`src/rtl/spi_flash_rdid_responder.sv`:
```
// SPI mode-0 slave emulating the serial-flash RDID (0x9F) reply.
// SPI inputs are oversampled on clk; MOSI is captured on SPICLK rise and
// MISO is updated on SPICLK fall. On RDID the 24-bit ID is shifted MSB-first.
module spi_flash_rdid_responder #(
    parameter logic [7:0] RDID_OPCODE = 8'h9F,
    parameter logic [7:0] MFG_ID      = 8'h20,
    parameter logic [7:0] MEM_TYPE    = 8'h20,
    parameter logic [7:0] MEM_CAP     = 8'h15
) (
    input  logic       clk,
    input  logic       reset,
    input  logic       SPICLK,
    input  logic       SPIMOSI,
    input  logic       chip_select,
    output logic       SPIMISO,
    output logic       busy,
    output logic [7:0] opcode,
    output logic       opcode_valid,
    output logic       rdid_done
);

    typedef enum logic [2:0] {
        ST_IDLE,
        ST_CMD,
        ST_RESP,
        ST_HOLD,
        ST_IGNORE
    } state_t;

    state_t      r_state;
    state_t      w_state_next;

    logic        r_sclk_s1, r_sclk_s2, r_sclk_s3;
    logic        r_mosi_s1, r_mosi_s2;
    logic        r_csn_s1,  r_csn_s2,  r_csn_s3;

    logic [7:0]  r_sr;
    logic [2:0]  r_bit_cnt;
    logic [23:0] r_tx;
    logic [4:0]  r_tx_cnt;
    logic        r_miso;
    logic [7:0]  r_opcode;
    logic        r_opcode_valid;
    logic        r_rdid_done;

    logic        w_sclk_rise;
    logic        w_sclk_fall;
    logic        w_csn_fall;
    logic        w_csn_rise;
    logic [7:0]  w_sr_next;
    logic        w_last_cmd_bit;
    logic        w_last_resp_bit;
    logic        w_busy;

    assign w_sclk_rise     = r_sclk_s2 & ~r_sclk_s3;
    assign w_sclk_fall     = ~r_sclk_s2 & r_sclk_s3;
    assign w_csn_fall      = ~r_csn_s2 & r_csn_s3;
    assign w_csn_rise      = r_csn_s2 & ~r_csn_s3;
    assign w_sr_next       = {r_sr[6:0], r_mosi_s2};
    assign w_last_cmd_bit  = w_sclk_rise && (r_bit_cnt == 3'd7);
    assign w_last_resp_bit = w_sclk_rise && (r_tx_cnt == 5'd23);

    // Synchronisers track the pins through reset so a select held low across
    // reset does not look like a fresh falling edge afterwards.
    always_ff @(posedge clk) begin
        r_sclk_s1 <= SPICLK;
        r_sclk_s2 <= r_sclk_s1;
        r_sclk_s3 <= r_sclk_s2;
        r_mosi_s1 <= SPIMOSI;
        r_mosi_s2 <= r_mosi_s1;
        r_csn_s1  <= chip_select;
        r_csn_s2  <= r_csn_s1;
        r_csn_s3  <= r_csn_s2;
    end

    // State register.
    always_ff @(posedge clk) begin
        if (reset) begin
            r_state <= ST_IDLE;
        end else begin
            r_state <= w_state_next;
        end
    end

    // Next-state logic; deselect overrides any coincident SPICLK edge.
    always_comb begin
        w_state_next = r_state;
        if (w_csn_rise) begin
            w_state_next = ST_IDLE;
        end else begin
            case (r_state)
                ST_IDLE: begin
                    if (w_csn_fall) begin
                        w_state_next = ST_CMD;
                    end
                end
                ST_CMD: begin
                    if (w_last_cmd_bit) begin
                        w_state_next = (w_sr_next == RDID_OPCODE) ? ST_RESP : ST_IGNORE;
                    end
                end
                ST_RESP: begin
                    if (w_last_resp_bit) begin
                        w_state_next = ST_HOLD;
                    end
                end
                ST_HOLD:   w_state_next = ST_HOLD;
                ST_IGNORE: w_state_next = ST_IGNORE;
                default:   w_state_next = ST_IDLE;
            endcase
        end
    end

    // Output decode from state.
    always_comb begin
        w_busy = (r_state != ST_IDLE);
    end

    // Datapath: opcode shift, reply shift, counters, MISO and status pulses.
    always_ff @(posedge clk) begin
        if (reset) begin
            r_sr           <= '0;
            r_bit_cnt      <= '0;
            r_tx           <= '0;
            r_tx_cnt       <= '0;
            r_miso         <= 1'b0;
            r_opcode       <= '0;
            r_opcode_valid <= 1'b0;
            r_rdid_done    <= 1'b0;
        end else begin
            r_opcode_valid <= 1'b0;
            r_rdid_done    <= 1'b0;
            if (w_csn_rise) begin
                r_sr      <= '0;
                r_bit_cnt <= '0;
                r_tx      <= '0;
                r_tx_cnt  <= '0;
                r_miso    <= 1'b0;
            end else begin
                case (r_state)
                    ST_IDLE: begin
                        r_miso <= 1'b0;
                        if (w_csn_fall) begin
                            r_sr      <= '0;
                            r_bit_cnt <= '0;
                            r_tx_cnt  <= '0;
                        end
                    end
                    ST_CMD: begin
                        if (w_sclk_rise) begin
                            r_sr      <= w_sr_next;
                            r_bit_cnt <= r_bit_cnt + 3'd1;
                            if (r_bit_cnt == 3'd7) begin
                                r_opcode       <= w_sr_next;
                                r_opcode_valid <= 1'b1;
                                if (w_sr_next == RDID_OPCODE) begin
                                    r_tx     <= {MFG_ID, MEM_TYPE, MEM_CAP};
                                    r_tx_cnt <= '0;
                                end
                            end
                        end
                    end
                    ST_RESP: begin
                        if (w_sclk_fall) begin
                            r_miso <= r_tx[23];
                            r_tx   <= {r_tx[22:0], 1'b0};
                        end
                        if (w_sclk_rise) begin
                            r_tx_cnt <= r_tx_cnt + 5'd1;
                            if (r_tx_cnt == 5'd23) begin
                                r_rdid_done <= 1'b1;
                            end
                        end
                    end
                    ST_HOLD: begin
                        if (w_sclk_fall) begin
                            r_miso <= 1'b0;
                        end
                    end
                    default: begin
                        r_miso <= 1'b0;
                    end
                endcase
            end
        end
    end

    assign SPIMISO      = r_miso;
    assign busy         = w_busy;
    assign opcode       = r_opcode;
    assign opcode_valid = r_opcode_valid;
    assign rdid_done    = r_rdid_done;

endmodule

```
`config.mk`:
```
export PLATFORM = ihp-sg13g2
export DESIGN_NAME = spi_flash_rdid_responder
export DESIGN_NICKNAME = d
export VERILOG_FILES = /design/src/rtl/spi_flash_rdid_responder.sv
export SDC_FILE = /design/constraint.sdc
export NUM_CORES = 1
export LEC_CHECK = 0
export BUFFER_PORTS_ARGS = -buffer_cell sg13g2_buf_2
export CAP_MARGIN = 15
export CORE_AREA = 17 17 117 120
export DETAILED_ROUTE_END_ITERATION = 7
export DIE_AREA = 0 0 134 137
export GPL_TIMING_DRIVEN = 0
export PLACE_DENSITY = 0.83
export SLEW_MARGIN = 20
export SYNTH_ARGS = -nofsm -noshare
export SYNTH_HDL_FRONTEND = slang
export SYNTH_SLANG_ARGS = --single-unit
```
`constraint.sdc`:
```
create_clock -name clk -period 1.34 [get_ports clk]
set_input_delay 0.268 -clock clk [delete_from_list [all_inputs] [get_ports clk]]
set_output_delay 0.268 -clock clk [all_outputs]
set_load 0.02 [all_outputs]
```
# Word level (Yosys, flattened, before mapping)
# Index checks and enable logic that the tools add are counted.
# Widths: inputs -> output; s select.
word_totals:
  register_bits: 61
op_classes:
  addsub: 2
  n_eq_ne: 16
  muxes: 27
  bitwise: 12
  reduce_logical: 16
op_table:
  columns: ["op", "count"]
  rows:
  - ["$mux 24", 4]
  - ["$pmux 24 s2", 1]
  - ["$mux 5", 5]
  - ["$mux 3", 6]
  - ["$ne 2x2->1 const B", 9]
  - ["$pmux 3 s5", 1]
  - ["$pmux 5 s3", 1]
  - ["$mux 7", 2]
  - ["$pmux 7 s2", 1]
  - ["$reduce_and 3->1", 3]
  - ["$eq 8x8->1 const B", 1]
  - ["$not 1->1", 8]
  - ["$reduce_or 4->1", 2]
  - ["$eq 3x2->1 const B", 2]
  - ["$eq 3x3->1 const B", 2]
  - ["$pmux 3 s2", 1]
  - ["$reduce_and 6->1", 1]
  - ["$reduce_bool 3->1", 2]
  - ["$add 5x1->5 const B", 1]
  - ["$eq 5x5->1 const B", 1]
  - ["$reduce_and 5->1", 1]
  - ["$and 1x1->1", 4]
  - ["$mux 1", 4]
  - ["$reduce_and 4->1", 1]
  - ["other kinds (7)", 9]

# Logic depth before layout (Yosys ltp)
# Gate-level depths: netlist (run 1).
depth:
  word_depth: 5
  mapped_depth: 8
  ltp_nobuf: 5

# Worst setup path after synthesis (run 1)
# Ideal clock, no wire load.
synth_timing:
  path_type: "reg2reg"
  from: "reg r_state[2]"
  to: "reg r_tx[12]"
  arrival_time_ns: 1.052
  slack_ns: 0.161
  stages_incl_launch_ff: 9
  path_buffers: 3
  synth_period_minus_slack_ns: 1.179
  path_cell_list: "dfrbpq_1 -> buf_8 -> nor2_2 -> nand4_1 -> a22oi_1 -> buf_8 -> buf_16 -> nand3_1 -> o21ai_1"
synth_via:
  elab_chain_len: 3
  elab_cells_between_ends: 9
synth_lines:
  columns: ["element", "line", "text"]
  rows:
  - ["from (decl)", "30", "state_t r_state;"]
  - ["from (signal assigned)", "81", "r_state <= w_state_next;"]
  - ["$eq 3x1->1 or $eq 3x2->1 (tied branches)", "140", "case (r_state)"]
  - ["$ne 2x2->1 (no line) or $reduce_bool 2->1 (tied branches)", null, null]
  - ["$reduce_and 5->1 (no line)", null, null]
  - ["to (signal assigned)", "157", "r_tx <= {MFG_ID, MEM_TYPE, MEM_CAP};"]
  - ["to (signal assigned)", "166", "r_tx <= {r_tx[22:0], 1'b0};"]
  - ["to (decl)", "39", "logic [23:0] r_tx;"]
# Several ways; a longest one is shown, not always the timed one.
# A chain may end at the register's enable or synchronous reset.

# Worst setup path in the final report (run 1)
layout_timing:
  from: "reg r_state[0]"
  to: "reg r_bit_cnt[2]"
layout_via:
  elab_chain_len: 3
  elab_cells_between_ends: 7
layout_lines:
  columns: ["element", "line", "text"]
  rows:
  - ["$eq 3x1->1 or $logic_not 3->1 (tied branches)", "140", null]
  - ["$ne 2x2->1 (no line) or $reduce_bool 2->1 (tied branches)", null, null]
  - ["$reduce_and 3->1 (no line)", null, null]
  - ["to (signal assigned)", "152", "r_bit_cnt <= r_bit_cnt + 3'd1;"]
  - ["to (decl)", "38", "logic [2:0] r_bit_cnt;"]
# Several ways; a longest one is shown, not always the timed one.

==> flow_metrics.tcl, run 1 <==
set metrics [dict create \
    status "finished with violations" \
    failed_checks "fanout limit" \
    first_pass_iters 4 \
    root_buffer "buf_4" \
    floorplan.initialDensity_pct 52.4 \
    pre_cts_ws_ns -0.361 \
    synth-seq-cells 61 \
    routed_wl_microns 8270 \
    vdd_drop_max_v 0.00564 \
    synthTopCellsByArea "dfrbpq_1 (58%), o21ai_1 (6.2%), nand2_1 (4.4%), nor2_1 (4.1%), nand3_1 (4.1%)" \
    drv_fanout 1 \
    clk_latency_ns 0.33 \
    tightest_slew_ns 0.228 \
    routed-wl-metal4_microns 530 \
    grt_usage_pct 6.65 \
    wl_metal2_microns 4340 \
    drc_errors 0 \
    wl_metal3_microns 3380 \
    synth_top_area_share_pct 58.4 \
    viasPerCell 5.54 \
    p_leak_nw 252 \
    ys_seq_area_share_pct 58.4 \
    syn-mean-instance-area_sq_um 18.6 \
    fmax_mhz 788 \
    relSlewSlack_pct 90.9 \
    yosys_warnings 1 \
    final_net_count 410 \
    power_frac_comb_pct 4.0 \
    cp_max_fo 8 \
    hpwlAfterDp_microns 5850 \
    cts_buffers 17 \
    cts.clk_slew.worst_paths_ns 0.03 \
    wire_per_inst_microns 20.4 \
    area_growth_pct 27.2 \
    nWellTaps 0 \
    critPathArrivalTime_ns 1.47 \
    grt_overflow_total 0 \
    grt_pass1_wl_microns 13500 \
    p_clk_share_pct 34.5 \
    worst_ep_required_time_ns 1.54 \
    fin_crit_sh_pct 94.7 \
    synthMostInstantiatedCell "dfrbpq_1" \
    p_switching_uw 596 \
    fin_crit_ns 1.27 \
    cts_buffer_depth 2 \
    synth_top_area_cell "dfrbpq_1" \
    tritoncts "done" \
    fp.dieArea_sq_um 18400 \
    die_h_microns 137 \
    cts_sinks 61 \
    rows 26 \
    dr_total_vias 2248 \
    coreArea_sq_um 9770 \
    fp.dieW_microns 134 \
    place_inst 366 \
    finalWorstSetupSlack_ns 0.0704 \
    numPortBuffers 16 \
    critPathKind "reg2reg" \
    grt_max_degree 17 \
    crit_path_end_kind "flip-flop" \
    ant_nets 0 \
    timing.hold.ws_ns 0.145 \
    drive_above_1_share_pct 18.5 \
    internal_power_mw 3.45 \
    grt_pass1_vias 2223 \
    final_cells 406 \
    finalSetupViolCount 0 \
    synth_commonest_cells "dfrbpq_1 (61), o21ai_1 (35), nand2_1 (31), nor2_1 (29), nand3_1 (23)" \
    synth_area_sq_um 5120 \
    hp-class "in2reg" \
    p_per_area_nw_per_um2 621 \
    gp_congestion 0.453 \
    slew_viol_final 0 \
    synthCells 275 \
    power_mw 4.04 \
    cap_violations 0 \
    n_antenna_cell 0 \
    drtIter0Drc 190 \
    antenna_found_initial 0 \
    synth_ff_type "dfrbpq_1" \
    swShare_pct 14.7 \
    cp-start-kind "flip-flop" \
    ys_types 31 \
    fin_skew_ns 0.00226 \
    p_seq_share_pct 61.5 \
    htree_levels 4 \
    ios 17 \
    finalHoldViolCount 0 \
]
[layout make-up]
class,instances,area (sq um)
buffer,16,285
sequential,61,3000
fill,448,3250
tie,61,443
clock buffer,17,392
clock inverter,3,16.3
multi-input combinational,191,1830
timing repair buffer,51,503
inverter,6,36.3
[worst paths after layout]
| check | startpoint | cells past startpoint | slack (ns) | endpoint |
|---|---|---|---|---|
| max | r_state[0]$_SDFFE_PP0P_ | 8 | 0.07 | r_bit_cnt[2]$_SDFFE_PP0P_ |
| min | reset | 3 | 0.14 | opcode[3]$_SDFFE_PP0P_ |
| max reg2reg | r_state[0]$_SDFFE_PP0P_ | 8 | 0.07 | r_bit_cnt[2]$_SDFFE_PP0P_ |
| min reg2reg | r_sclk_s1$_DFF_P_ | 0 | 0.19 | r_sclk_s2$_DFF_P_ |
[metal layers]
layer	global-route usage, %	share of wire [%]
Metal2	17.1	53
Metal3	10.1	41
Metal4	0.173	6.4
Metal5	0	0.19
[registers in the layout (all words and copies together) (netlist names)]
register      cells
r_tx             24
opcode            8
r_sr              7
r_tx_cnt          5
r_bit_cnt         3
r_state           3
SPIMISO           1
opcode_valid      1
r_csn_s1          1
r_csn_s2          1
r_csn_s3          1
r_mosi_s1         1
r_mosi_s2         1
r_sclk_s1         1
r_sclk_s2         1
r_sclk_s3         1
rdid_done         1
[cell usage in the layout, fill, tap and decap left out, drive strengths merged]
master,instances
nor2b,10
nand2b,8
dfrbpq,61
tiehi,61
dlygate4sd3,3
and3,2
a21oi,6
nor4,1
nor2,30
buf,81
nand3,23
o21ai,35
nand3b,3
mux2,9
nor3,6
inv,9
or4,2
nand2,31
xor2,1
or2,1
a22oi,10
a221oi,3
and2,6
nand4,3
a21o,1
[kinds of logic (layout without fill, tap and decap cells)]
kind of cell,after synthesis,in the layout,share of synthesized area [%]
compound gates,55,55,10.5
xor+xnor,1,1,0.284
buf+inv,22,93,6.24
flops,61,61,58.4
mux,9,9,3.19
other cells,1,61,0.142
simple gates,126,126,21.3
[worst max-delay path, stage by stage (launching register included)]
cell and delay (ns):
dfrbpq_2 0.20, buf_8 0.07, buf_4 0.10, nand3b_1 0.13, o21ai_1 0.11, nand2_2 0.12, buf_4 0.12, or4_1 0.19
a21oi_1 0.09
[power groups by stage]
stage          logic (mW)  clock network, mW  registers, mW
6_report            0.163               1.40           2.49
5_1_grt             0.180               1.52           2.48
4_1_cts             0.140               1.42           2.48
3_5_place_dp        0.133                  0           2.51
3_3_place_gp        0.121                  0           2.51
2_1_floorplan      0.0970                  0           2.50
[stage by stage]
| step | util, % | instance area, sq um | setup TNS, ns |
|---|---|---|---|
| after floorplan | - | 5550 | 0 |
| after global placement | 58.4 | 5700 | -1.47 |
| after detailed placement | 59.5 | 5810 | -8.68 |
| after CTS | 64.7 | 6310 | -0.0452 |
| after global routing | 66.7 | 6510 | -0.195 |
| final | 66.7 | 6510 | 0 |
[what timing repair did]
action	in CTS	in global routing
setup buffers	8	12
endpoints found under the setup margin	39	43
resized for setup	13	21
hold buffers	0	3
cloned	0	0
pin swaps	4	12
endpoints found under the hold margin	0	3
(Power assumes the default switching activity.)
==> run 2: changes to the inputs <==
RECOVER_POWER = 25   (was default)
==> flow_metrics.tcl, run 2 (synthesized netlist as in run 1, its figures left out) <==
set metrics [dict create \
    die_h_microns 137 \
    tightest_slew_ns 0.229 \
    dr_total_vias 2261 \
    crit_end "r_bit_cnt[2]$_SDFFE_PP0P_" \
    coreArea_sq_um 9770 \
    cts_sinks 61 \
    hp-class "in2reg" \
    cts.clk_slew.worst_paths_ns 0.03 \
    routed_wl_microns 8270 \
    critPathArrivalTime_ns 1.47 \
    fp.dieArea_sq_um 18400 \
    power_mw 4.04 \
    first_pass_iters 4 \
    wire_per_inst_microns 20.4 \
    slew_viol_final 0 \
    failed_checks "fanout limit" \
    grt_overflow_total 0 \
    reg2regPathDepth 8 \
    drive_above_1_share_pct 17.0 \
    final_common_cell "tiehi" \
    tritoncts "done" \
    fp.dieW_microns 134 \
    timing.hold.ws_ns 0.145 \
    fmax_mhz 785 \
    p_leak_nw 251 \
    layout_common_cells "tiehi (61), dfrbpq_1 (52), o21ai_1 (35)" \
    viasPerCell 5.57 \
    grt_max_degree 17 \
    critPathKind "reg2reg" \
    crit_path_end_kind "flip-flop" \
    worst_ep_required_time_ns 1.53 \
    rows 26 \
    cts_buffer_depth 2 \
    grt_pass1_wl_microns 13500 \
    htree_levels 4 \
    r2r_start "r_state[0]$_SDFFE_PP0P_" \
    fill_cells 453 \
    ant_nets 0 \
    gp_congestion 0.453 \
    numPortBuffers 16 \
    final_net_count 410 \
    fin_crit_sh_pct 95.0 \
    finalSetupViolCount 0 \
    grt_pass1_vias 2223 \
    n_antenna_cell 0 \
    top_register "r_tx" \
    finalWorstSetupSlack_ns 0.0667 \
    antenna_found_initial 0 \
    hpwlAfterDp_microns 5850 \
    root_buffer "buf_4" \
    nWellTaps 0 \
    drv_fanout 1 \
    post_dp_cell_area_sq_um 5810 \
    r2r_setup_slack_ns 0.07 \
    p_per_area_nw_per_um2 622 \
    drc_errors 0 \
    crit_start "r_state[0]$_SDFFE_PP0P_" \
    rr_endpoint "r_bit_cnt[2]$_SDFFE_PP0P_" \
    fin_skew_ns 0.00227 \
    area_growth_pct 27.0 \
    cts_buffers 17 \
    floorplan.initialDensity_pct 52.4 \
    relSlewSlack_pct 90.9 \
    min_path_cells 3 \
    ios 17 \
    largest_reg_flops 24 \
    cp-start-kind "flip-flop" \
    vdd_drop_max_v 0.00564 \
    cp_max_fo 8 \
    finalHoldViolCount 0 \
    design_area_sq_um 6500 \
    cap_violations 0 \
    fin_crit_ns 1.27 \
    clk_latency_ns 0.33 \
    pre_cts_ws_ns -0.361 \
    status "finished with violations" \
    grt_usage_pct 6.65 \
    drtIter0Drc 214 \
]
## run 2: how the worst min path moves through the flow
stage                                         to  slack (ns)         startpoint
after global routing      opcode[3]$_SDFFE_PP0P_        0.14              reset
final                     opcode[3]$_SDFFE_PP0P_        0.15              reset
after global placement         r_mosi_s2$_DFF_P_        0.18  r_mosi_s1$_DFF_P_
after floorplan                 r_csn_s2$_DFF_P_        0.18   r_csn_s1$_DFF_P_
after CTS                      r_mosi_s1$_DFF_P_        0.02            SPIMOSI
after detailed placement       r_mosi_s2$_DFF_P_        0.19  r_mosi_s1$_DFF_P_
## run 2: report_power, final
part	switching (mW)	internal, mW
Sequential	0.00752	2.48
Clock	0.492	0.904
Combinational	0.0969	0.0662
## run 2: critical path: stages, from the launching register on
cell,delay (ns)
dfrbpq_2,0.20
buf_8,0.07
buf_4,0.10
nand3b_1,0.14
o21ai_1,0.11
nand2_2,0.12
buf_4,0.12
or4_1,0.19
a21oi_1,0.09
## run 2: through the flow
step / TNS [ns] / util, % / cells
3_5_place_dp: -8.68 / 59.5 / 366
5_1_grt: -0.195 / 66.6 / 406
3_3_place_gp: -1.47 / 58.4 / 351
6_report: 0 / 66.6 / 406
2_1_floorplan: 0 / - / 335
4_1_cts: -0.0452 / 64.7 / 394
## run 2: timing repair
action,CTS,global route
endpoints found under the setup margin,39,43
resized for setup,13,21
pin swaps,4,12
setup buffers,8,12
hold buffers,0,3
hold endpoints to repair,0,3
## run 2: per-layer routing
metal	wire (microns)	up-vias	track usage, %
Metal1	-	1202	-
Metal2	4330	955	17.1
Metal3	3380	102	10.1
Metal4	541	2	0.173
Metal5	16	-	0
## run 2: layout make-up
type / instances / area [sq um] / area share, %
flip-flops and latches: 61 / 3000 / 46.2
inverters: 6 / 36.3 / 0.558
clock inverters: 3 / 16.3 / 0.251
repair buffers: 51 / 492 / 7.56
multi-input cells: 191 / 1830 / 28.2
plain buffers: 16 / 285 / 4.38
clock buffers: 17 / 392 / 6.03
tie cells: 61 / 443 / 6.81
